The PDK used here is IHP SG13G2 with a modified .lib file: the timing, capacitance and power values were changed, while the .lef, .gds and wire RC files are unchanged. All results below are for the modified .lib, and differ from what the original PDK gives.

==> src/rtl/mips_ctrl_pkg.sv <==
// Shared encodings for the multi-cycle MIPS control sequencer: states, ALU codes,
// opcode/func values and datapath mux selects.
package mips_ctrl_pkg;

  typedef enum logic [3:0] {
    StFetch   = 4'd0,
    StDecode  = 4'd1,
    StMemAdr  = 4'd2,
    StMemRd   = 4'd3,
    StMemWb   = 4'd4,
    StMemWr   = 4'd5,
    StRtypeEx = 4'd6,
    StRtypeWb = 4'd7,
    StImmEx   = 4'd8,
    StImmWb   = 4'd9,
    StBranch  = 4'd10,
    StJump    = 4'd11,
    StJr      = 4'd12,
    StJal     = 4'd13,
    StIllegal = 4'd14
  } state_e;

  localparam logic [3:0] AluAnd = 4'b0000;
  localparam logic [3:0] AluAdd = 4'b0010;
  localparam logic [3:0] AluSub = 4'b0110;
  localparam logic [3:0] AluSlt = 4'b0111;
  localparam logic [3:0] AluNor = 4'b1100;
  localparam logic [3:0] AluLui = 4'b1111;

  localparam logic [5:0] OpRtype = 6'h00;
  localparam logic [5:0] OpJ     = 6'h02;
  localparam logic [5:0] OpJal   = 6'h03;
  localparam logic [5:0] OpBeq   = 6'h04;
  localparam logic [5:0] OpBne   = 6'h05;
  localparam logic [5:0] OpAddi  = 6'h08;
  localparam logic [5:0] OpAndi  = 6'h0c;
  localparam logic [5:0] OpLui   = 6'h0f;
  localparam logic [5:0] OpLw    = 6'h23;
  localparam logic [5:0] OpSw    = 6'h2b;

  localparam logic [5:0] FnSll = 6'h00;
  localparam logic [5:0] FnJr  = 6'h08;
  localparam logic [5:0] FnAdd = 6'h20;
  localparam logic [5:0] FnSub = 6'h22;
  localparam logic [5:0] FnNor = 6'h27;
  localparam logic [5:0] FnSlt = 6'h2a;

  localparam logic [1:0] PcSrcAlu    = 2'd0;
  localparam logic [1:0] PcSrcAluOut = 2'd1;
  localparam logic [1:0] PcSrcJump   = 2'd2;
  localparam logic [1:0] PcSrcReg    = 2'd3;

  localparam logic [1:0] RegDstRt = 2'd0;
  localparam logic [1:0] RegDstRd = 2'd1;
  localparam logic [1:0] RegDstRa = 2'd2;

  localparam logic [1:0] MemToRegAlu = 2'd0;
  localparam logic [1:0] MemToRegMdr = 2'd1;
  localparam logic [1:0] MemToRegPc  = 2'd2;

  localparam logic [1:0] SrcBReg   = 2'd0;
  localparam logic [1:0] SrcBFour  = 2'd1;
  localparam logic [1:0] SrcBImm   = 2'd2;
  localparam logic [1:0] SrcBImmSh = 2'd3;

  localparam logic [1:0] ErrNone    = 2'd0;
  localparam logic [1:0] ErrIllegal = 2'd1;
  localparam logic [1:0] ErrTimeout = 2'd2;

endpackage

==> src/rtl/mips_alu_decode.sv <==
// Maps opcode/func to the ALU operation and immediate extension mode.
module mips_alu_decode
  import mips_ctrl_pkg::*;
(
  input  logic [5:0] op_i,
  input  logic [5:0] func_i,
  output logic [3:0] alu_cntrl_o,
  output logic       ext_cntrl_o
);

  always_comb begin
    alu_cntrl_o = AluAdd;
    ext_cntrl_o = 1'b1;
    case (op_i)
      OpRtype: begin
        case (func_i)
          FnSub:   alu_cntrl_o = AluSub;
          FnSlt:   alu_cntrl_o = AluSlt;
          FnNor:   alu_cntrl_o = AluNor;
          default: alu_cntrl_o = AluAdd;
        endcase
      end
      OpAndi: begin
        alu_cntrl_o = AluAnd;
        ext_cntrl_o = 1'b0;
      end
      OpLui: begin
        alu_cntrl_o = AluLui;
        ext_cntrl_o = 1'b0;
      end
      default: ;
    endcase
  end

endmodule

==> src/rtl/mips_multicycle_control.sv <==
// Multi-cycle MIPS control FSM: sequences fetch/decode/execute/memory/writeback,
// counts retired instructions and latches illegal-instruction and memory-timeout faults.
module mips_multicycle_control
  import mips_ctrl_pkg::*;
#(
  parameter int unsigned COUNT_W    = 16,
  parameter int unsigned WAIT_LIMIT = 255
) (
  input  logic               clk_in,
  input  logic               rst_n_in,
  input  logic [5:0]         op_in,
  input  logic [5:0]         func_in,
  input  logic               zero_in,
  input  logic               mem_ready_in,
  output logic               pcEn_out,
  output logic [1:0]         pcSource_out,
  output logic               iorD_out,
  output logic               memRead_out,
  output logic               memWrite_out,
  output logic               irWrite_out,
  output logic [1:0]         regDst_out,
  output logic [1:0]         memToReg_out,
  output logic               regWrite_out,
  output logic               ALUSrcA_out,
  output logic [1:0]         ALUSrcB_out,
  output logic [3:0]         ALUCntrl_out,
  output logic               extCntrl_out,
  output logic [3:0]         state_out,
  output logic [COUNT_W-1:0] instr_count_out,
  output logic [1:0]         err_out
);

  localparam int unsigned WaitW = $clog2(WAIT_LIMIT + 1);

  state_e             state_q, state_d;
  logic [COUNT_W-1:0] count_q, count_d;
  logic [1:0]         err_q, err_d;
  logic [WaitW-1:0]   wait_q, wait_d;
  logic [3:0]         alu_dec;
  logic               ext_dec;

  mips_alu_decode u_alu_decode (
    .op_i        (op_in),
    .func_i      (func_in),
    .alu_cntrl_o (alu_dec),
    .ext_cntrl_o (ext_dec)
  );

  always_comb begin
    state_d = state_q;
    err_d   = err_q;
    wait_d  = '0;
    case (state_q)
      StFetch:  if (mem_ready_in) state_d = StDecode;
      StDecode: begin
        case (op_in)
          OpLw, OpSw:            state_d = StMemAdr;
          OpAddi, OpAndi, OpLui: state_d = StImmEx;
          OpBeq, OpBne:          state_d = StBranch;
          OpJ:                   state_d = StJump;
          OpJal:                 state_d = StJal;
          OpRtype: begin
            case (func_in)
              FnSll:                     state_d = StFetch;
              FnJr:                      state_d = StJr;
              FnAdd, FnSub, FnSlt, FnNor: state_d = StRtypeEx;
              default:                   state_d = StIllegal;
            endcase
          end
          default: state_d = StIllegal;
        endcase
        if (state_d == StIllegal) err_d = ErrIllegal;
      end
      StMemAdr:  state_d = (op_in == OpLw) ? StMemRd : StMemWr;
      StMemRd:   if (mem_ready_in) state_d = StMemWb;
      StMemWr:   if (mem_ready_in) state_d = StFetch;
      StRtypeEx: state_d = StRtypeWb;
      StImmEx:   state_d = StImmWb;
      StIllegal: state_d = StIllegal;
      default:   state_d = StFetch;
    endcase

    // Ready in the limit cycle never reaches here, so ready wins over timeout.
    if ((state_q inside {StFetch, StMemRd, StMemWr}) && !mem_ready_in) begin
      if (wait_q == WaitW'(WAIT_LIMIT - 1)) begin
        state_d = StIllegal;
        err_d   = ErrTimeout;
      end else begin
        wait_d = wait_q + WaitW'(1);
      end
    end

    count_d = count_q;
    if (state_d == StFetch && state_q != StFetch) count_d = count_q + COUNT_W'(1);
  end

  always_ff @(posedge clk_in or negedge rst_n_in) begin
    if (!rst_n_in) begin
      state_q <= StFetch;
      count_q <= '0;
      err_q   <= ErrNone;
      wait_q  <= '0;
    end else begin
      state_q <= state_d;
      count_q <= count_d;
      err_q   <= err_d;
      wait_q  <= wait_d;
    end
  end

  always_comb begin
    pcEn_out     = 1'b0;
    pcSource_out = PcSrcAlu;
    iorD_out     = 1'b0;
    memRead_out  = 1'b0;
    memWrite_out = 1'b0;
    irWrite_out  = 1'b0;
    regDst_out   = RegDstRt;
    memToReg_out = MemToRegAlu;
    regWrite_out = 1'b0;
    ALUSrcA_out  = 1'b0;
    ALUSrcB_out  = SrcBReg;
    ALUCntrl_out = AluAdd;
    extCntrl_out = 1'b0;
    case (state_q)
      StFetch: begin
        memRead_out = 1'b1;
        ALUSrcB_out = SrcBFour;
        irWrite_out = mem_ready_in;
        pcEn_out    = mem_ready_in;
      end
      StDecode: begin
        ALUSrcB_out  = SrcBImmSh;
        extCntrl_out = 1'b1;
      end
      StMemAdr: begin
        ALUSrcA_out  = 1'b1;
        ALUSrcB_out  = SrcBImm;
        extCntrl_out = 1'b1;
      end
      StMemRd: begin
        memRead_out = 1'b1;
        iorD_out    = 1'b1;
      end
      StMemWb: begin
        memToReg_out = MemToRegMdr;
        regWrite_out = 1'b1;
      end
      StMemWr: begin
        memWrite_out = 1'b1;
        iorD_out     = 1'b1;
      end
      StRtypeEx: begin
        ALUSrcA_out  = 1'b1;
        ALUCntrl_out = alu_dec;
      end
      StRtypeWb: begin
        regDst_out   = RegDstRd;
        regWrite_out = 1'b1;
      end
      StImmEx: begin
        ALUSrcA_out  = 1'b1;
        ALUSrcB_out  = SrcBImm;
        ALUCntrl_out = alu_dec;
        extCntrl_out = ext_dec;
      end
      StImmWb: regWrite_out = 1'b1;
      StBranch: begin
        ALUSrcA_out  = 1'b1;
        ALUCntrl_out = AluSub;
        pcSource_out = PcSrcAluOut;
        pcEn_out     = ((op_in == OpBeq) && zero_in) || ((op_in == OpBne) && !zero_in);
      end
      StJump: begin
        pcSource_out = PcSrcJump;
        pcEn_out     = 1'b1;
      end
      StJr: begin
        pcSource_out = PcSrcReg;
        pcEn_out     = 1'b1;
      end
      StJal: begin
        pcSource_out = PcSrcJump;
        pcEn_out     = 1'b1;
        regDst_out   = RegDstRa;
        memToReg_out = MemToRegPc;
        regWrite_out = 1'b1;
      end
      default: ;
    endcase

    if (!rst_n_in) begin
      pcEn_out     = 1'b0;
      memRead_out  = 1'b0;
      memWrite_out = 1'b0;
      irWrite_out  = 1'b0;
      regWrite_out = 1'b0;
    end
  end

  assign state_out       = state_q;
  assign instr_count_out = count_q;
  assign err_out         = err_q;

endmodule

==> config.mk <==
export PLATFORM = ihp-sg13g2
export DESIGN_NAME = mips_multicycle_control
export DESIGN_NICKNAME = d
export VERILOG_FILES = /design/src/rtl/mips_ctrl_pkg.sv /design/src/rtl/mips_alu_decode.sv /design/src/rtl/mips_multicycle_control.sv
export SDC_FILE = /design/constraint.sdc
export NUM_CORES = 1
export LEC_CHECK = 0
export ABC_AREA = 1
export ABC_CLOCK_PERIOD_IN_PS = 4600
export BUFFER_PORTS_ARGS = -buffer_cell sg13g2_buf_2
export CAP_MARGIN = 20
export CORE_UTILIZATION = 30
export CTS_CLUSTER_SIZE = 4
export DETAILED_ROUTE_END_ITERATION = 10
export LIB_FILES = /design/modified/sg13g2_stdcell_typ_1p20V_25C.lib
export RECOVER_POWER = 100
export REMOVE_ABC_BUFFERS = 1
export SLEW_MARGIN = 25
export SYNTH_ARGS = -nofsm -noshare
export SYNTH_HDL_FRONTEND = slang
export SYNTH_SLANG_ARGS = --single-unit
export TNS_END_PERCENT = 5
==> constraint.sdc <==
create_clock -name clk_in -period 4.6 [get_ports clk_in]
set_input_delay 0.92 -clock clk_in [delete_from_list [all_inputs] [get_ports clk_in]]
set_output_delay 0.92 -clock clk_in [all_outputs]
set_load 0.005 [all_outputs]
==> ihp-sg13g2_excerpts/config.mk <==
# Excerpt of ihp-sg13g2/config.mk
# A value set with ?= is a default, which the design's own settings replace.
export DONT_USE_CELLS += \
sg13g2_lgcp_1 \
sg13g2_sighold \
sg13g2_slgcp_1 \
sg13g2_dfrbp_2
export CORE_MARGIN ?= 17.5
export PLACE_DENSITY ?= 0.65
export MIN_ROUTING_LAYER    ?= Metal2
export MAX_ROUTING_LAYER    ?= Metal5
==> ihp-sg13g2_excerpts/tech.lef <==
# Excerpt of ihp-sg13g2/lef/sg13g2_tech.lef
LAYER Metal1
  TYPE ROUTING ;
  DIRECTION HORIZONTAL ;
  PITCH 0.42 ;
  WIDTH 0.16 ;
END Metal1
LAYER Metal2
  TYPE ROUTING ;
  DIRECTION VERTICAL ;
  PITCH 0.48 ;
  WIDTH 0.20 ;
END Metal2
LAYER Metal3
  TYPE ROUTING ;
  DIRECTION HORIZONTAL ;
  PITCH 0.42 ;
  WIDTH 0.20 ;
END Metal3
LAYER Metal4
  TYPE ROUTING ;
  DIRECTION VERTICAL ;
  PITCH 0.48 ;
  WIDTH 0.20 ;
END Metal4
LAYER Metal5
  TYPE ROUTING ;
  DIRECTION HORIZONTAL ;
  PITCH 0.42 ;
  WIDTH 0.20 ;
END Metal5
# Excerpt of ihp-sg13g2/lef/sg13g2_stdcell.lef
SITE CoreSite
  CLASS CORE ;
  SIZE 0.48 BY 3.78 ;
END CoreSite
==> ihp-sg13g2_excerpts/setRC.tcl <==
# Excerpt of ihp-sg13g2/setRC.tcl
# Resistance in kohm and capacitance in pF, per um of wire. Final timing uses extracted values instead.
set_layer_rc -layer Metal2 -resistance 2.53519E-03 -capacitance 1.69121E-04
set_layer_rc -layer Metal3 -resistance 1.54329E-03 -capacitance 1.82832E-04
set_layer_rc -layer Metal4 -resistance 6.31424E-04 -capacitance 1.66454E-04
set_layer_rc -layer Metal5 -resistance 6.84051E-04 -capacitance 8.57431E-05
set_wire_rc -signal -resistance 2.07259E-03 -capacitance 1.73072E-04
set_wire_rc -clock -resistance 2.48603E-03 -capacitance 1.44812E-04
==> ihp-sg13g2_excerpts/modified/cells.lib <==
/* modified .lib: these are not the original PDK's values */
/* Excerpt of the modified library that the flow read. It holds, for a selection of cell families,
   the type with the most total area after synthesis (run 1). Some cells of the worst setup path
   after layout (run 1) are included. Delay tables are given for some arcs of that path, cut to the
   rows and columns near its slews and loads. The other tables are samples, cut to their first index
   points. Everything else is left out. */
/* /design/modified/sg13g2_stdcell_typ_1p20V_25C.lib (modified) */
library (sg13g2_stdcell_typ_1p20V_25C) {
  delay_model : table_lookup;
  capacitive_load_unit (1,pf);
  leakage_power_unit : "1pW";
  time_unit : "1ns";
  voltage_unit : "1V";
  input_threshold_pct_fall : 50;
  input_threshold_pct_rise : 50;
  nom_voltage : 1.2;
  output_threshold_pct_fall : 50;
  output_threshold_pct_rise : 50;
  slew_lower_threshold_pct_fall : 20;
  slew_lower_threshold_pct_rise : 20;
  slew_upper_threshold_pct_fall : 80;
  slew_upper_threshold_pct_rise : 80;
  power_lut_template (POWER_7x7ds1) {
    variable_1 : input_transition_time;
    variable_2 : total_output_net_capacitance;
  }
  lu_table_template (TIMING_DELAY_7x7ds1) {
    variable_1 : input_net_transition;
    variable_2 : total_output_net_capacitance;
  }
  power_lut_template (passive_POWER_7x1ds1) {
    variable_1 : input_transition_time;
  }
  cell (sg13g2_a21oi_1) {
    area : 9.072;
    cell_leakage_power : 42.3565;
    pin (Y) {
      direction : "output";
      function : "!((A1*A2)+B1)";
      timing () {
        related_pin : "A1";
        timing_sense : negative_unate;
        timing_type : combinational;
        cell_rise (TIMING_DELAY_7x7ds1) {
          index_1 ("0.174, 0.3294, 0.6408");
          index_2 ("0.001, 0.0234");
          values ( \
            "0.167402, 0.460212", \
            "0.201185, 0.553097", \
            "0.238079, 0.700135" \
          );
        }
      }
    }
    pin (A1) {
      direction : "input";
      capacitance : 0.00198919;
    }
    pin (A2) {
      direction : "input";
      capacitance : 0.00201266;
    }
    pin (B1) {
      direction : "input";
      capacitance : 0.00189967;
    }
  }
  cell (sg13g2_buf_1) {
    area : 7.2576;
    pin (X) {
      direction : "output";
      function : "A";
      timing () {
        related_pin : "A";
        timing_sense : positive_unate;
        timing_type : combinational;
        cell_fall (TIMING_DELAY_7x7ds1) {
          index_1 ("0.0186, 0.0966");
          index_2 ("0.001, 0.0234");
          values ( \
            "0.0753586, 0.154284", \
            "0.122238, 0.203254" \
          );
        }
      }
    }
    pin (A) {
      direction : "input";
      capacitance : 0.00201442;
    }
  }
  cell (sg13g2_buf_8) {
    area : 23.5872;
    cell_leakage_power : 290.93;
    pin (X) {
      direction : "output";
      function : "A";
    }
    pin (A) {
      direction : "input";
      capacitance : 0.00762354;
    }
  }
  cell (sg13g2_dfrbpq_1) {
    area : 48.9888;
    cell_leakage_power : 193.996;
    pin (Q) {
      direction : "output";
      function : "IQ";
      timing () {
        related_pin : "CLK";
        timing_sense : non_unate;
        timing_type : rising_edge;
        cell_rise (TIMING_DELAY_7x7ds1) {
          index_1 ("0.0186, 0.0966, 0.174");
          index_2 ("0.001, 0.0234");
          values ( \
            "0.262604, 0.372214", \
            "0.325723, 0.436299", \
            "0.368847, 0.47922" \
          );
        }
      }
    }
    pin (CLK) {
      direction : "input";
      capacitance : 0.00180029;
      internal_power () {
        rise_power (passive_POWER_7x1ds1) {
          index_1 ("0.0186, 0.0966");
          values ( \
            "0.0140294, 0.0135388" \
          );
        }
      }
    }
    pin (D) {
      direction : "input";
      capacitance : 0.000922753;
    }
    pin (RESET_B) {
      direction : "input";
      capacitance : 0.00330633;
    }
    ff (IQ,IQN) {
      clear : "RESET_B'";
      clocked_on : "CLK";
      next_state : "D";
    }
  }
  cell (sg13g2_inv_1) {
    area : 5.4432;
    cell_leakage_power : 37.1719;
    pin (Y) {
      direction : "output";
      function : "!(A)";
      timing () {
        related_pin : "A";
        timing_sense : negative_unate;
        timing_type : combinational;
        cell_fall (TIMING_DELAY_7x7ds1) {
          index_1 ("0.0966, 0.174");
          index_2 ("0.001, 0.0234");
          values ( \
            "0.0484147, 0.143777", \
            "0.0614963, 0.185312" \
          );
        }
      }
      internal_power () {
        related_pin : "A";
        rise_power (POWER_7x7ds1) {
          index_1 ("0.0186, 0.0966");
          index_2 ("0.001, 0.0234, 0.039");
          values ( \
            "0.00271788, 0.00349503, 0.00348434", \
            "0.00271708, 0.00306242, 0.00319964" \
          );
        }
      }
    }
    pin (A) {
      direction : "input";
      capacitance : 0.00278143;
    }
  }
  cell (sg13g2_nand2_1) {
    area : 7.2576;
    cell_leakage_power : 34.1232;
    pin (Y) {
      direction : "output";
      function : "!(A*B)";
    }
    pin (A) {
      direction : "input";
      capacitance : 0.00196243;
    }
    pin (B) {
      direction : "input";
      capacitance : 0.00202512;
    }
  }
  cell (sg13g2_nand3_1) {
    area : 9.072;
    pin (Y) {
      direction : "output";
      function : "!(A*B*C)";
      timing () {
        related_pin : "A";
        timing_sense : negative_unate;
        timing_type : combinational;
        cell_fall (TIMING_DELAY_7x7ds1) {
          index_1 ("0.3294, 0.6408, 1.263");
          index_2 ("0.001, 0.0234");
          values ( \
            "0.180604, 0.519716", \
            "0.235216, 0.670821", \
            "0.313369, 0.888295" \
          );
        }
      }
    }
    pin (A) {
      direction : "input";
      capacitance : 0.00195824;
    }
    pin (B) {
      direction : "input";
      capacitance : 0.00204645;
    }
    pin (C) {
      direction : "input";
      capacitance : 0.00202584;
    }
  }
  cell (sg13g2_nor2_1) {
    area : 7.2576;
    cell_leakage_power : 47.2664;
    pin (Y) {
      direction : "output";
      function : "!(A+B)";
      timing () {
        related_pin : "A";
        timing_sense : negative_unate;
        timing_type : combinational;
        cell_rise (TIMING_DELAY_7x7ds1) {
          index_1 ("0.0186, 0.0966, 0.174");
          index_2 ("0.001, 0.0234");
          values ( \
            "0.0486596, 0.200584", \
            "0.0761083, 0.236686", \
            "0.0910229, 0.268187" \
          );
        }
      }
      internal_power () {
        related_pin : "B";
        rise_power (POWER_7x7ds1) {
          index_1 ("0.0186, 0.0966");
          index_2 ("0.001, 0.0234, 0.039");
          values ( \
            "0.00249055, 0.00295639, 0.00295918", \
            "0.00239755, 0.00267397, 0.00271358" \
          );
        }
      }
    }
    pin (A) {
      direction : "input";
      capacitance : 0.00200685;
    }
    pin (B) {
      direction : "input";
      capacitance : 0.00192658;
    }
  }
  cell (sg13g2_o21ai_1) {
    area : 9.072;
    cell_leakage_power : 64.5864;
    pin (Y) {
      direction : "output";
      function : "!((A1+A2)*B1)";
      timing () {
        related_pin : "A1";
        timing_sense : negative_unate;
        timing_type : combinational;
        cell_rise (TIMING_DELAY_7x7ds1) {
          index_1 ("0.0186, 0.0966, 0.174");
          index_2 ("0.001, 0.0234");
          values ( \
            "0.0969202, 0.324259", \
            "0.138255, 0.371246", \
            "0.165132, 0.411459" \
          );
        }
      }
    }
    pin (A1) {
      direction : "input";
      capacitance : 0.0028321;
    }
    pin (A2) {
      direction : "input";
      capacitance : 0.0028061;
    }
    pin (B1) {
      direction : "input";
      capacitance : 0.00269609;
    }
  }
  cell (sg13g2_xnor2_1) {
    area : 14.5152;
    cell_leakage_power : 130.494;
    pin (Y) {
      direction : "output";
      function : "!(A^B)";
      timing () {
        related_pin : "A";
        timing_sense : non_unate;
        timing_type : combinational;
        cell_rise (TIMING_DELAY_7x7ds1) {
          index_1 ("0.0186, 0.0966, 0.174");
          index_2 ("0.001, 0.0234");
          values ( \
            "0.104984, 0.359781", \
            "0.15814, 0.421865", \
            "0.191161, 0.475488" \
          );
        }
      }
    }
    pin (A) {
      direction : "input";
      capacitance : 0.00460987;
    }
    pin (B) {
      direction : "input";
      capacitance : 0.00417241;
    }
  }
}
The following results are with the modified .lib, not the original.
# Cells and area after synthesis (run 1), for the excerpt's cell types
[synth_cell_usage] lib_cell="dfrbpq_1" n=30 total_area_um2=1469.7
[synth_cell_usage] lib_cell="nor2_1" n=87 total_area_um2=631.4
[synth_cell_usage] lib_cell="inv_1" n=61 total_area_um2=332.0
[synth_cell_usage] lib_cell="nand2_1" n=27 total_area_um2=196.0
[synth_cell_usage] lib_cell="xnor2_1" n=11 total_area_um2=159.7
[synth_cell_usage] lib_cell="nand3_1" n=9 total_area_um2=81.6
[synth_cell_usage] lib_cell="a21oi_1" n=6 total_area_um2=54.4
[synth_cell_usage] lib_cell="buf_8" n=2 total_area_um2=47.2
[synth_cell_usage] lib_cell="o21ai_1" n=3 total_area_um2=27.2
[synth_cell_usage] lib_cell="buf_1" n=1 total_area_um2=7.3
[synth_cell_usage] lib_cell="other types (15)" n=123 total_area_um2=1279.1
[synth_cell_usage] lib_cell="total" n=360 total_area_um2=4285.6

# Worst setup path after layout (run 1), arc by arc
# With extracted wires. A load is pins plus wire; the timer also models wire resistance, so a delay can differ from the table's value at that load.
[layout_launch] kind="in2out" input_arrival_ns=0.9200
[layout_arcs] lib_cell="buf_1" arc="A -> X" edges="fall -> fall" input_wire_delay_ns=0.0001 in_slew_ns=0.0001 fanout=6 load_pF=0.0209 arc_delay_ns=0.1338
[layout_arcs] lib_cell="nor2_1" arc="A -> Y" edges="fall -> rise" input_wire_delay_ns=0.0004 in_slew_ns=0.1036 fanout=2 load_pF=0.0086 arc_delay_ns=0.1322
[layout_arcs] lib_cell="inv_1" arc="A -> Y" edges="rise -> fall" input_wire_delay_ns=0.0001 in_slew_ns=0.1071 fanout=2 load_pF=0.0051 arc_delay_ns=0.0682
[layout_arcs] lib_cell="nor3_1" arc="B -> Y" edges="fall -> rise" input_wire_delay_ns=0.0000 in_slew_ns=0.0452 fanout=8 load_pF=0.0240 arc_delay_ns=0.3311
[layout_arcs] lib_cell="nand3_1" arc="A -> Y" edges="rise -> fall" input_wire_delay_ns=0.0003 in_slew_ns=0.3769 fanout=1 load_pF=0.0046 arc_delay_ns=0.2455
[layout_arcs] lib_cell="a21oi_1" arc="A1 -> Y" edges="fall -> rise" input_wire_delay_ns=0.0000 in_slew_ns=0.1924 fanout=1 load_pF=0.0049 arc_delay_ns=0.2234
[layout_arcs] lib_cell="buf_2" arc="A -> X" edges="rise -> rise" input_wire_delay_ns=0.0000 in_slew_ns=0.1453 fanout=1 load_pF=0.0083 arc_delay_ns=0.1720
[layout_path_end] t_arrival_ns=2.2274 required_ns=3.6800 path_slack_ns=1.4526

The following results are with the modified .lib, not the original.
==> flow_summary.toml, run 1 <==
[yosys]
postSynth.topFlopCell = "dfrbpq_1"
syn-instance-count = 360
syn-mean-instance-area_um2 = 11.90
synthesis_warnings = 1
yosysSeqAreaShare_pct = 34.29
library_cells_used_by_synthesis = 25
synth_area_um2 = 4286
yosys_register_bits = 30

[global_routing]
grt_pass1_wl_mm = 13.51
grt.metal4_usage_pct = 0
grt_antenna_before_repair = 0
global_route.usage.total_pct = 4.876
globalRoutemetal2Util_pct = 11.47
globalRoute.busiestLayer = "Metal2"
grt_use_metal3_pct = 8.363
maximum_number_of_pins_on_one_net_before_global_route_repair = 9
grt_overflow = 0
grt_pass1_vias = 2308

[route]
detailroute.wirelength.metal4_um = 31
route.final.wire_length_mm = 8.389
total_via_count_after_detailed_routing = 2222
route.detailed.drc = 0
dr.pass1.iters = 4
vias_per_cell = 5.144
wirelength_metal2_mm = 4.377
drt-initial-drc-count = 100
routed_wire_length_per_instance_um = 19.42
wl_metal3_mm = 3.981
antenna_left = 0

[power]
power_per_cell_area_nw_per_um2 = 248.3
vdd_ir_drop_max_mv = 6.796
sw_ratio_pct = 24.15
power.switching_mw = 0.2879
pwr-share-comb_pct = 35.6
power.share.sequential_pct = 48.4
clock_power_share_pct = 16.0
power_report.internal_total_mw = 0.9037
leakage_nw = 394.7
power.total_mw = 1.192

[sta]
skew_ns = 0.004354
setup_total_negative_slack_ns = 0
final-hold-violation-count = 0
unrepaired_setup_endpoints_after_global_routing = "no"
timing.hold.ws_ns = 0.4426
final_max_slew_viol_count = 0
worst_slew_pin_slew_ns = 0.3769
fmaxAchievable_ghz = 0.3177
final.period_utilization_pct = 68.42
finalCriticalPeriod_ns = 3.147
fanout_violations = 0
setup_viol_count_final = 0
slew_headroom_pct = 84.97

[floorplanning]
floorplan.initialDensity_pct = 30.72
fp.dieH_um = 154.5
die_area_um2 = 23880
boundaryPins = 58
fp.dieW_um = 154.5
area_of_the_placeable_core_um2 = 13950
tap-cell-count = 0
std_cell_rows = 31

[clocking]
cts.sink_count = 30
holdBufCountCts = 0
clock_tree_from_tritoncts = "built"
post-cts-setup-buffers = 0
h-tree-depth = 3
cts_buffer_depth = 2
cts_made_buffers = 9
worst_setup_hold_path_clk_slew_ns = 0.05
clock_latency_ns = 0.33
clockRootBuffer = "buf_4"
cts-resized-gates = 0

[critical_path]
crit_chain = "buf_1 > nor2_1 > inv_1 > nor3_1 > nand3_1 > a21oi_1 > buf_2"
critPathMaxFanout = 8
critical_path_arrival_ns = 2.23
setup.worst_path.end_class = "output pin"
timing_worst_setup_path_type = "input port to output pin"
critPathRequiredTime_ns = 3.68
timing.critical_path.slowest_stage_cell = "nor3_1"
critical_path.max_stage_delay_ns = 0.33
critical_path.startpoint_type = "input port"

[finish]
number_of_antenna_diodes = 0
mostFrequentLayoutCell = "nor2_1"
fill_cells = 996
areaGrowthSynthToFinish_pct = 12.02
finalNetCount = 448
post_route_cells_drive_above_1_share_pct = 20.60
most_frequent_cells_in_the_layout = "nor2_1, inv_1, buf_1"
post-route-cell-area_um2 = 4801

[flow_run]
drv_cap = 0

[placement]
placedInstanceArea_um2 = 4799
routabilityCongestion = 0.4908
port_buffers = 57
dp.final_hpwl_mm = 7.051

[run_status]
outcome = "completed"

[hold_path]
hold_path_class = "register to register"
## path summary, 6_finish.rpt
path | from | slack (ns) | to | depth (start not counted)
min in group asynchronous | rst_n_in | 1.10 | instr_count_out[10] | 1
max | op_in[3] | 1.45 | ALUCntrl_out[0] | 7
max in group asynchronous | rst_n_in | 2.84 | wait_q[5] | 3
min reg2reg | wait_q[0] | 0.44 | wait_q[0] | 1
max reg2reg | state_out[1] | 2.05 | instr_count_out[12] | 16
min | wait_q[0] | 0.44 | wait_q[0] | 1
## flip-flops by register name, summed over array words and instances (netlist names)
| signal | flops |
|---|---|
| instr_count_out | 16 |
| wait_q | 8 |
| state_out | 4 |
| err_out | 2 |
## final cells by class
| cell class | count | area (µm²) | share of cell area (%) |
|---|---|---|---|
| Clock buffer | 11 | 145.2 | 3.023 |
| Timing Repair Buffer | 64 | 502.6 | 10.47 |
| Multi-Input combinational cell | 248 | 2224 | 46.33 |
| Sequential cell | 30 | 1470 | 30.61 |
| Inverter | 79 | 459.0 | 9.562 |
## cell families after synthesis
kind of cell | count (synthesis) | share of synthesized area, %
xor gates and xnor gates | 13 | 4.403
and+or+nand+nor | 223 | 46.32
buffers and inverters | 82 | 12.15
DFF | 30 | 34.29
AOI/OAI and AO/OA | 12 | 2.836
## power groups by stage
| stage | Clock [mW] | Sequential, mW | Combinational, mW |
|---|---|---|---|
| finish | 0.191 | 0.577 | 0.424 |
| global route | 0.207 | 0.583 | 0.485 |
| CTS | 0.195 | 0.579 | 0.490 |
| detailed placement | 0 | 0.585 | 0.488 |
| global placement | 0 | 0.585 | 0.476 |
| floorplan | 0 | 0.578 | 0.290 |
## cells in the mapped netlist (2+ instances only)
cell type | n | area share (%)
nand2_2 | 6 | 1.5
dfrbpq_1 | 30 | 34
nor2_2 | 41 | 10
buf_8 | 2 | 1.1
nor2_1 | 87 | 15
o21ai_1 | 3 | 0.64
inv_1 | 61 | 7.7
nand2_1 | 27 | 4.6
nor2b_2 | 6 | 1.8
nor4_1 | 3 | 0.76
nor2b_1 | 13 | 2.8
a21oi_1 | 6 | 1.3
nor3_1 | 23 | 4.9
xnor2_1 | 11 | 3.7
xor2_1 | 2 | 0.68
inv_2 | 17 | 2.9
nand3_1 | 9 | 1.9
nor3_2 | 6 | 2.3
## per-layer routing
metal | vias to the layer above | part of all wire [%]
Metal3 | 10 | 47
Metal2 | 971 | 52
Metal5 | - | 0
Metal4 | 0 | 0.37
Metal1 | 1241 | -
## stage by stage
| step | std cells | setup WS, ns | util (%) |
|---|---|---|---|
| after floorplan | 357 | 2.066 | - |
| after global placement | 421 | 1.734 | 34.40 |
| after detailed placement | 421 | 1.668 | 34.40 |
| after CTS | 432 | 1.661 | 35.44 |
| after global routing | 432 | 1.261 | 34.42 |
| final | 432 | 1.453 | 34.42 |
## critical path: cells and delay by family
| family | cells | cell delay, ns |
|---|---|---|
| compound gates | 1 | 0.22 |
| buf+inv | 3 | 0.37 |
| simple gates | 3 | 0.71 |
No activity file was read; power rests on OpenSTA's default activity.
==> inputs of run 2 (changes only) <==
--- a/config.mk
+++ b/config.mk
@@ -5,8 +5,8 @@
 export SDC_FILE = /design/constraint.sdc
 export NUM_CORES = 1
 export LEC_CHECK = 0
-export ABC_AREA = 1
-export ABC_CLOCK_PERIOD_IN_PS = 4600
+export ABC_AREA = 0
+export ABC_CLOCK_PERIOD_IN_PS = 2600
 export BUFFER_PORTS_ARGS = -buffer_cell sg13g2_buf_2
 export CAP_MARGIN = 20
 export CORE_UTILIZATION = 30
==> constraint.sdc (replaced) <==
create_clock -name clk_in -period 2.6 [get_ports clk_in]
set_input_delay 0.52 -clock clk_in [delete_from_list [all_inputs] [get_ports clk_in]]
set_output_delay 0.52 -clock clk_in [all_outputs]
set_load 0.005 [all_outputs]
The following results are with the modified .lib, not the original.
==> flow_summary.toml, run 2 <==
[power]
power.switching_mw = 0.4808
power.total_mw = 2.268
clock_power_share_pct = 14.6
power_report.internal_total_mw = 1.787
pwr-share-comb_pct = 41.8
vdd_ir_drop_max_mv = 6.916
power_per_cell_area_nw_per_um2 = 461.9
power.share.sequential_pct = 43.6
leakage_nw = 322.6
sw_ratio_pct = 21.20

[critical_path]
critical_path.startpoint_type = "input port"
worstSetupStartpoint = "op_in[4]"
critPathRequiredTime_ns = 2.08
worst_r2r_endpoint = "instr_count_out[14]"
critPathMaxFanout = 3
crit_end = "ALUCntrl_out[0]"
timing_worst_setup_path_type = "input port to output pin"
reg2reg_depth = 9
worst_r2r_startpoint = "wait_q[3]"
critical_path_arrival_ns = 2.00
setup.worst_path.end_class = "output pin"
rrSetupSlack_ns = 0.10

[route]
antenna_left = 0
route.detailed.drc = 0
vias_per_cell = 5.613
detailroute.wirelength.metal4_um = 139
drt-initial-drc-count = 110
wirelength_metal2_mm = 4.524
route.final.wire_length_mm = 8.484
dr.pass1.iters = 4
total_via_count_after_detailed_routing = 2144
wl_metal3_mm = 3.820
routed_wire_length_per_instance_um = 22.21

[clocking]
clock_latency_ns = 0.31
cts_buffer_depth = 2
holdBufCountCts = 0
clock_tree_from_tritoncts = "built"
worst_setup_hold_path_clk_slew_ns = 0.05
cts_made_buffers = 9
clockRootBuffer = "buf_4"
cts.sink_count = 30
h-tree-depth = 3

[yosys]
post_synth_and_or_nand_nor_area_fraction_pct = 34.27
synthTopCellsByCount = "nor2_1, dfrbpq_1, nand2_1"
netlist.top_cell.by_area = "dfrbpq_1"
yosys-mux-area-fraction_pct = 0.4813
syn-mean-instance-area_um2 = 14.39
yosysSeqAreaShare_pct = 38.98
synth-xor-area-share_pct = 9.625
library_cells_used_by_synthesis = 33
synth_comb_area_leader = "simple AND/OR/NAND/NOR gates"
yosys-top-cells-area = "dfrbpq_1, nor2_1, xor2_1"
synth-compound-area-share_pct = 10.29
yosys.cell_count.top_type = "nor2_1"
post-synth-top-area-fraction_pct = 38.98
synthesis_warnings = 1
syn-instance-count = 262
yosys_register_bits = 30
postSynth.topFlopCell = "dfrbpq_1"
synth_area_um2 = 3770

[sta]
slew_headroom_pct = 87.39
fmaxAchievable_ghz = 0.3961
fanout_violations = 0
unrepaired_setup_endpoints_after_global_routing = "yes"
setup_total_negative_slack_ns = 0
worst_slew_pin_slew_ns = 0.3163
final-hold-violation-count = 0
finalCriticalPeriod_ns = 2.524
final.period_utilization_pct = 97.09
worst_slack_ns = 0.07561
skew_ns = 0.003403
final_max_slew_viol_count = 0
setup_viol_count_final = 0
timing.hold.ws_ns = 0.4986

[floorplanning]
fp.dieH_um = 147.1
area_of_the_placeable_core_um2 = 12260
tap-cell-count = 0
std_cell_rows = 29
fp.dieW_um = 147.1
die_area_um2 = 21640
boundaryPins = 58
floorplan.initialDensity_pct = 30.75

[placement]
placedInstanceArea_um2 = 4576
preCtsSetupSlack_ns = -0.2287
routabilityCongestion = 0.4904
port_buffers = 57
cell_total_after_placement = 363
dp.final_hpwl_mm = 6.853

[global_routing]
grt_pass1_wl_mm = 13.40
maximum_number_of_pins_on_one_net_before_global_route_repair = 9
grt_overflow = 0
global_route.usage.total_pct = 5.333
grt_antenna_before_repair = 0
grt_pass1_vias = 2273

[run_status]
outcome = "completed"

[hold_path]
hold_path_class = "register to register"

[finish]
areaGrowthSynthToFinish_pct = 30.22
number_of_antenna_diodes = 0
finalNetCount = 398
mostFrequentLayoutCell = "buf_1"
post-route-cell-area_um2 = 4910
flip_flop_count_of_the_largest_register_all_copies_and_words_added = 16
finalCoreUtilization_pct = 40.05
most_frequent_cells_in_the_layout = "buf_1, buf_2, nor2_1"
stdcell_count = 382
post_route_cells_drive_above_1_share_pct = 25.92

[flow_run]
drv_cap = 0
## run 2: how the worst min path moves through the flow
stage / from / cells past startpoint / slack, ns / to
after global routing: instr_count_out[15] / 1 / 0.54 / instr_count_out[15]
after global placement: instr_count_out[15] / 1 / 0.48 / instr_count_out[15]
after floorplan: wait_q[0] / 1 / 0.44 / wait_q[0]
final: instr_count_out[15] / 1 / 0.50 / instr_count_out[15]
after detailed placement: wait_q[0] / 1 / 0.48 / wait_q[0]
after CTS: wait_q[0] / 1 / 0.51 / wait_q[0]
## run 2: what timing repair did
item | in CTS | in global routing
setup endpoints to repair | 2 | 18
setup buffers | 0 | 8
pin swaps | 1 | 21
gates resized for setup | 3 | 31
gates cloned | 0 | 0
## run 2: cell families (layout without fill, tap and decap cells)
kind of cell           after synthesis  count (layout)
multiplexers                         1               1
AO/OA/AOI/OAI                       38              38
flip-flops                          30              30
buffers and inverters               30             150
XOR/XNOR                            25              25
AND/OR/NAND/NOR                    138             138
## run 2: area by class of cell
class | count | area (µm²)
sequential | 30 | 1484
clock buffer | 11 | 145.2
timing repair buffer | 119 | 1041
multi-input combinational | 202 | 2126
fill | 801 | 7350
inverter | 20 | 112.5
## run 2: routing by layer
layer	vias to the layer above	global-route usage [%]	share of wire, %
Metal5	-	0	0
Metal3	33	8.976	45
Metal4	0	0.1065	1.6
Metal1	1160	-	-
Metal2	951	12.67	53
## run 2: critical path, cell delays in order
cell and delay [ns]:
buf_2 0.09, nor4_2 0.18, and2_1 0.17, buf_1 0.10, nand3_1 0.15, buf_2 0.18
or3_1 0.22, a21oi_1 0.20, buf_2 0.19
## run 2: power groups by stage
stage	clock, mW	sequential, mW	combinational, mW
floorplan	0	1.00	0.361
global placement	0	0.991	0.849
detailed placement	0	0.991	0.859
CTS	0.338	0.982	0.865
global route	0.358	0.999	1.04
finish	0.332	0.988	0.948
==> inputs of run 3 (changes only) <==
--- a/config.mk
+++ b/config.mk
@@ -6,9 +6,10 @@
 export NUM_CORES = 1
 export LEC_CHECK = 0
 export ABC_AREA = 0
-export ABC_CLOCK_PERIOD_IN_PS = 2600
+export ABC_CLOCK_PERIOD_IN_PS = 2700
 export BUFFER_PORTS_ARGS = -buffer_cell sg13g2_buf_2
 export CAP_MARGIN = 20
+export CORE_MARGIN = 25
 export CORE_UTILIZATION = 30
 export CTS_CLUSTER_SIZE = 4
 export DETAILED_ROUTE_END_ITERATION = 10
==> constraint.sdc (replaced) <==
create_clock -name clk_in -period 2.7 [get_ports clk_in]
set_input_delay 0.54 -clock clk_in [delete_from_list [all_inputs] [get_ports clk_in]]
set_output_delay 0.54 -clock clk_in [all_outputs]
set_load 0.005 [all_outputs]
The following results are with the modified .lib, not the original.
==> flow_summary.toml, run 3 (synthesized netlist as in run 2, its figures left out) <==
[run_status]
outcome = "completed"

[power]
leakage_nw = 325.9
power_per_cell_area_nw_per_um2 = 446.7
power.total_mw = 2.124
vdd_ir_drop_max_mv = 5.340

[clocking]
holdBufCountCts = 0
clockRootBuffer = "buf_4"
worst_setup_hold_path_clk_slew_ns = 0.05
cts_buffer_depth = 2
clock_tree_from_tritoncts = "built"
h-tree-depth = 3
cts.sink_count = 30
cts_made_buffers = 9
clock_latency_ns = 0.31

[sta]
setup_total_negative_slack_ns = 0
final-hold-violation-count = 0
slew_headroom_pct = 86.92
fmaxAchievable_ghz = 0.3847
setup_viol_count_final = 0
timing.hold.ws_ns = 0.4962
unrepaired_setup_endpoints_after_global_routing = "yes"
worst_slew_pin_slew_ns = 0.3279
final_max_slew_viol_count = 0
fanout_violations = 0
final.period_utilization_pct = 96.29
skew_ns = 0.003268
finalCriticalPeriod_ns = 2.600

[floorplanning]
tap-cell-count = 0
floorplan.initialDensity_pct = 30.89
fp.dieH_um = 162.1
area_of_the_placeable_core_um2 = 12210
fp.dieW_um = 162.1
std_cell_rows = 29
boundaryPins = 58
die_area_um2 = 26280

[finish]
areaGrowthSynthToFinish_pct = 26.13
flip_flop_count_of_the_largest_register_all_copies_and_words_added = 16
most_frequent_cells_in_the_layout = "buf_1, buf_2, nor2_1"
finalNetCount = 388
mostFrequentLayoutCell = "buf_1"
number_of_antenna_diodes = 0
post_route_cells_drive_above_1_share_pct = 22.04

[global_routing]
grt_use_metal3_pct = 7.563
grt_antenna_before_repair = 0
globalRoute.busiestLayer = "Metal2"
grt_pass1_wl_mm = 13.55
grt.metal4_usage_pct = 0
grt_pass1_vias = 2143
grt_overflow = 0
global_route.usage.total_pct = 4.533
globalRoutemetal2Util_pct = 10.93
maximum_number_of_pins_on_one_net_before_global_route_repair = 9

[route]
drt-initial-drc-count = 165
route.detailed.drc = 0
route.final.wire_length_mm = 8.823
total_via_count_after_detailed_routing = 2127
routed_wire_length_per_instance_um = 23.72
dr.pass1.iters = 4
antenna_left = 0
vias_per_cell = 5.718

[critical_path]
worst_r2r_startpoint = "wait_q[2]"
timing_worst_setup_path_type = "register to register"
critical_path_arrival_ns = 2.69
rrSetupSlack_ns = 0.10
setup.worst_path.end_class = "register"
critical_path.startpoint_type = "register"
critPathRequiredTime_ns = 2.79
critPathMaxFanout = 8
worst_r2r_endpoint = "instr_count_out[8]"
reg2reg_depth = 10

[placement]
routabilityCongestion = 0.5244
dp.final_hpwl_mm = 7.303
port_buffers = 57

[hold_path]
hold_path_class = "register to register"
whs_path_depth = 1
hold_end = "instr_count_out[15]"
hold_start = "instr_count_out[15]"

[flow_run]
drv_cap = 0
[run 3: cell types whose count changed in the layout (fill, tap and decap cells not counted), moves of 3 or more]
cell     previous run  this run
buf_1              62        59
nand2_1            19        22
nand2_2             5         2
buf_2              55        48
nor3_2              4         1
nor3_1             14        17
[run 3: layer usage]
metal,vias to the layer above,wire [µm]
Metal5,-,30
Metal4,4,40
Metal3,24,4007
Metal2,961,4744
Metal1,1138,-
[run 3: how the worst max path moves through the flow]
| stage | end | cells after the start | slack (ns) | start |
|---|---|---|---|---|
| global route | instr_count_out[14] | 9 | -0.09 | state_out[1] |
| CTS | instr_count_out[14] | 8 | 0.04 | state_out[0] |
| finish | instr_count_out[8] | 10 | 0.10 | wait_q[2] |
| floorplan | instr_count_out[3] | 7 | -0.28 | state_out[1] |
| detailed placement | instr_count_out[14] | 10 | -0.21 | func_in[1] |
| global placement | instr_count_out[9] | 10 | -0.1 | func_in[1] |
[run 3: area by class of cell]
class                   count  area (µm²)
inverters                  20       108.9
fillers                   816        7452
flip-flops and latches     30        1481
multi-input cells         202        2096
clock buffers              11       145.2
repair buffers            109       925.3
[run 3: where the power goes]
part           switching [mW]  internal [mW]  total, mW
combinational           0.334          0.524      0.858
clock                  0.0794          0.237      0.316
sequential             0.0426          0.907      0.950
[run 3: timing repair]
item,4_1_cts,5_1_grt
setup buffers,0,11
endpoints found under the hold margin,0,0
endpoints found under the setup margin,0,19
gates resized for setup,0,20
[run 3: through the flow]
stage / worst slack [ns] / area [µm²] / instances / util [%]
2_1_floorplan: -0.2767 / 3640 / 252 / -
3_3_place_gp: -0.09917 / 4482 / 350 / 36.71
3_5_place_dp: -0.2087 / 4482 / 350 / 36.71
4_1_cts: 0.03823 / 4627 / 361 / 37.90
5_1_grt: -0.09331 / 4756 / 372 / 38.96
6_report: 0.1003 / 4756 / 372 / 38.96
[run 3: worst max-delay path, stage by stage (launching register included)]
cell      delay [ns]
dfrbpq_2        0.34
nand4_1         0.19
or4_2           0.49
nor4_2          0.32
a221oi_1        0.18
buf_2           0.19
nand4_1         0.11
buf_2           0.22
buf_1           0.14
nor2_1          0.04
xnor2_1         0.18
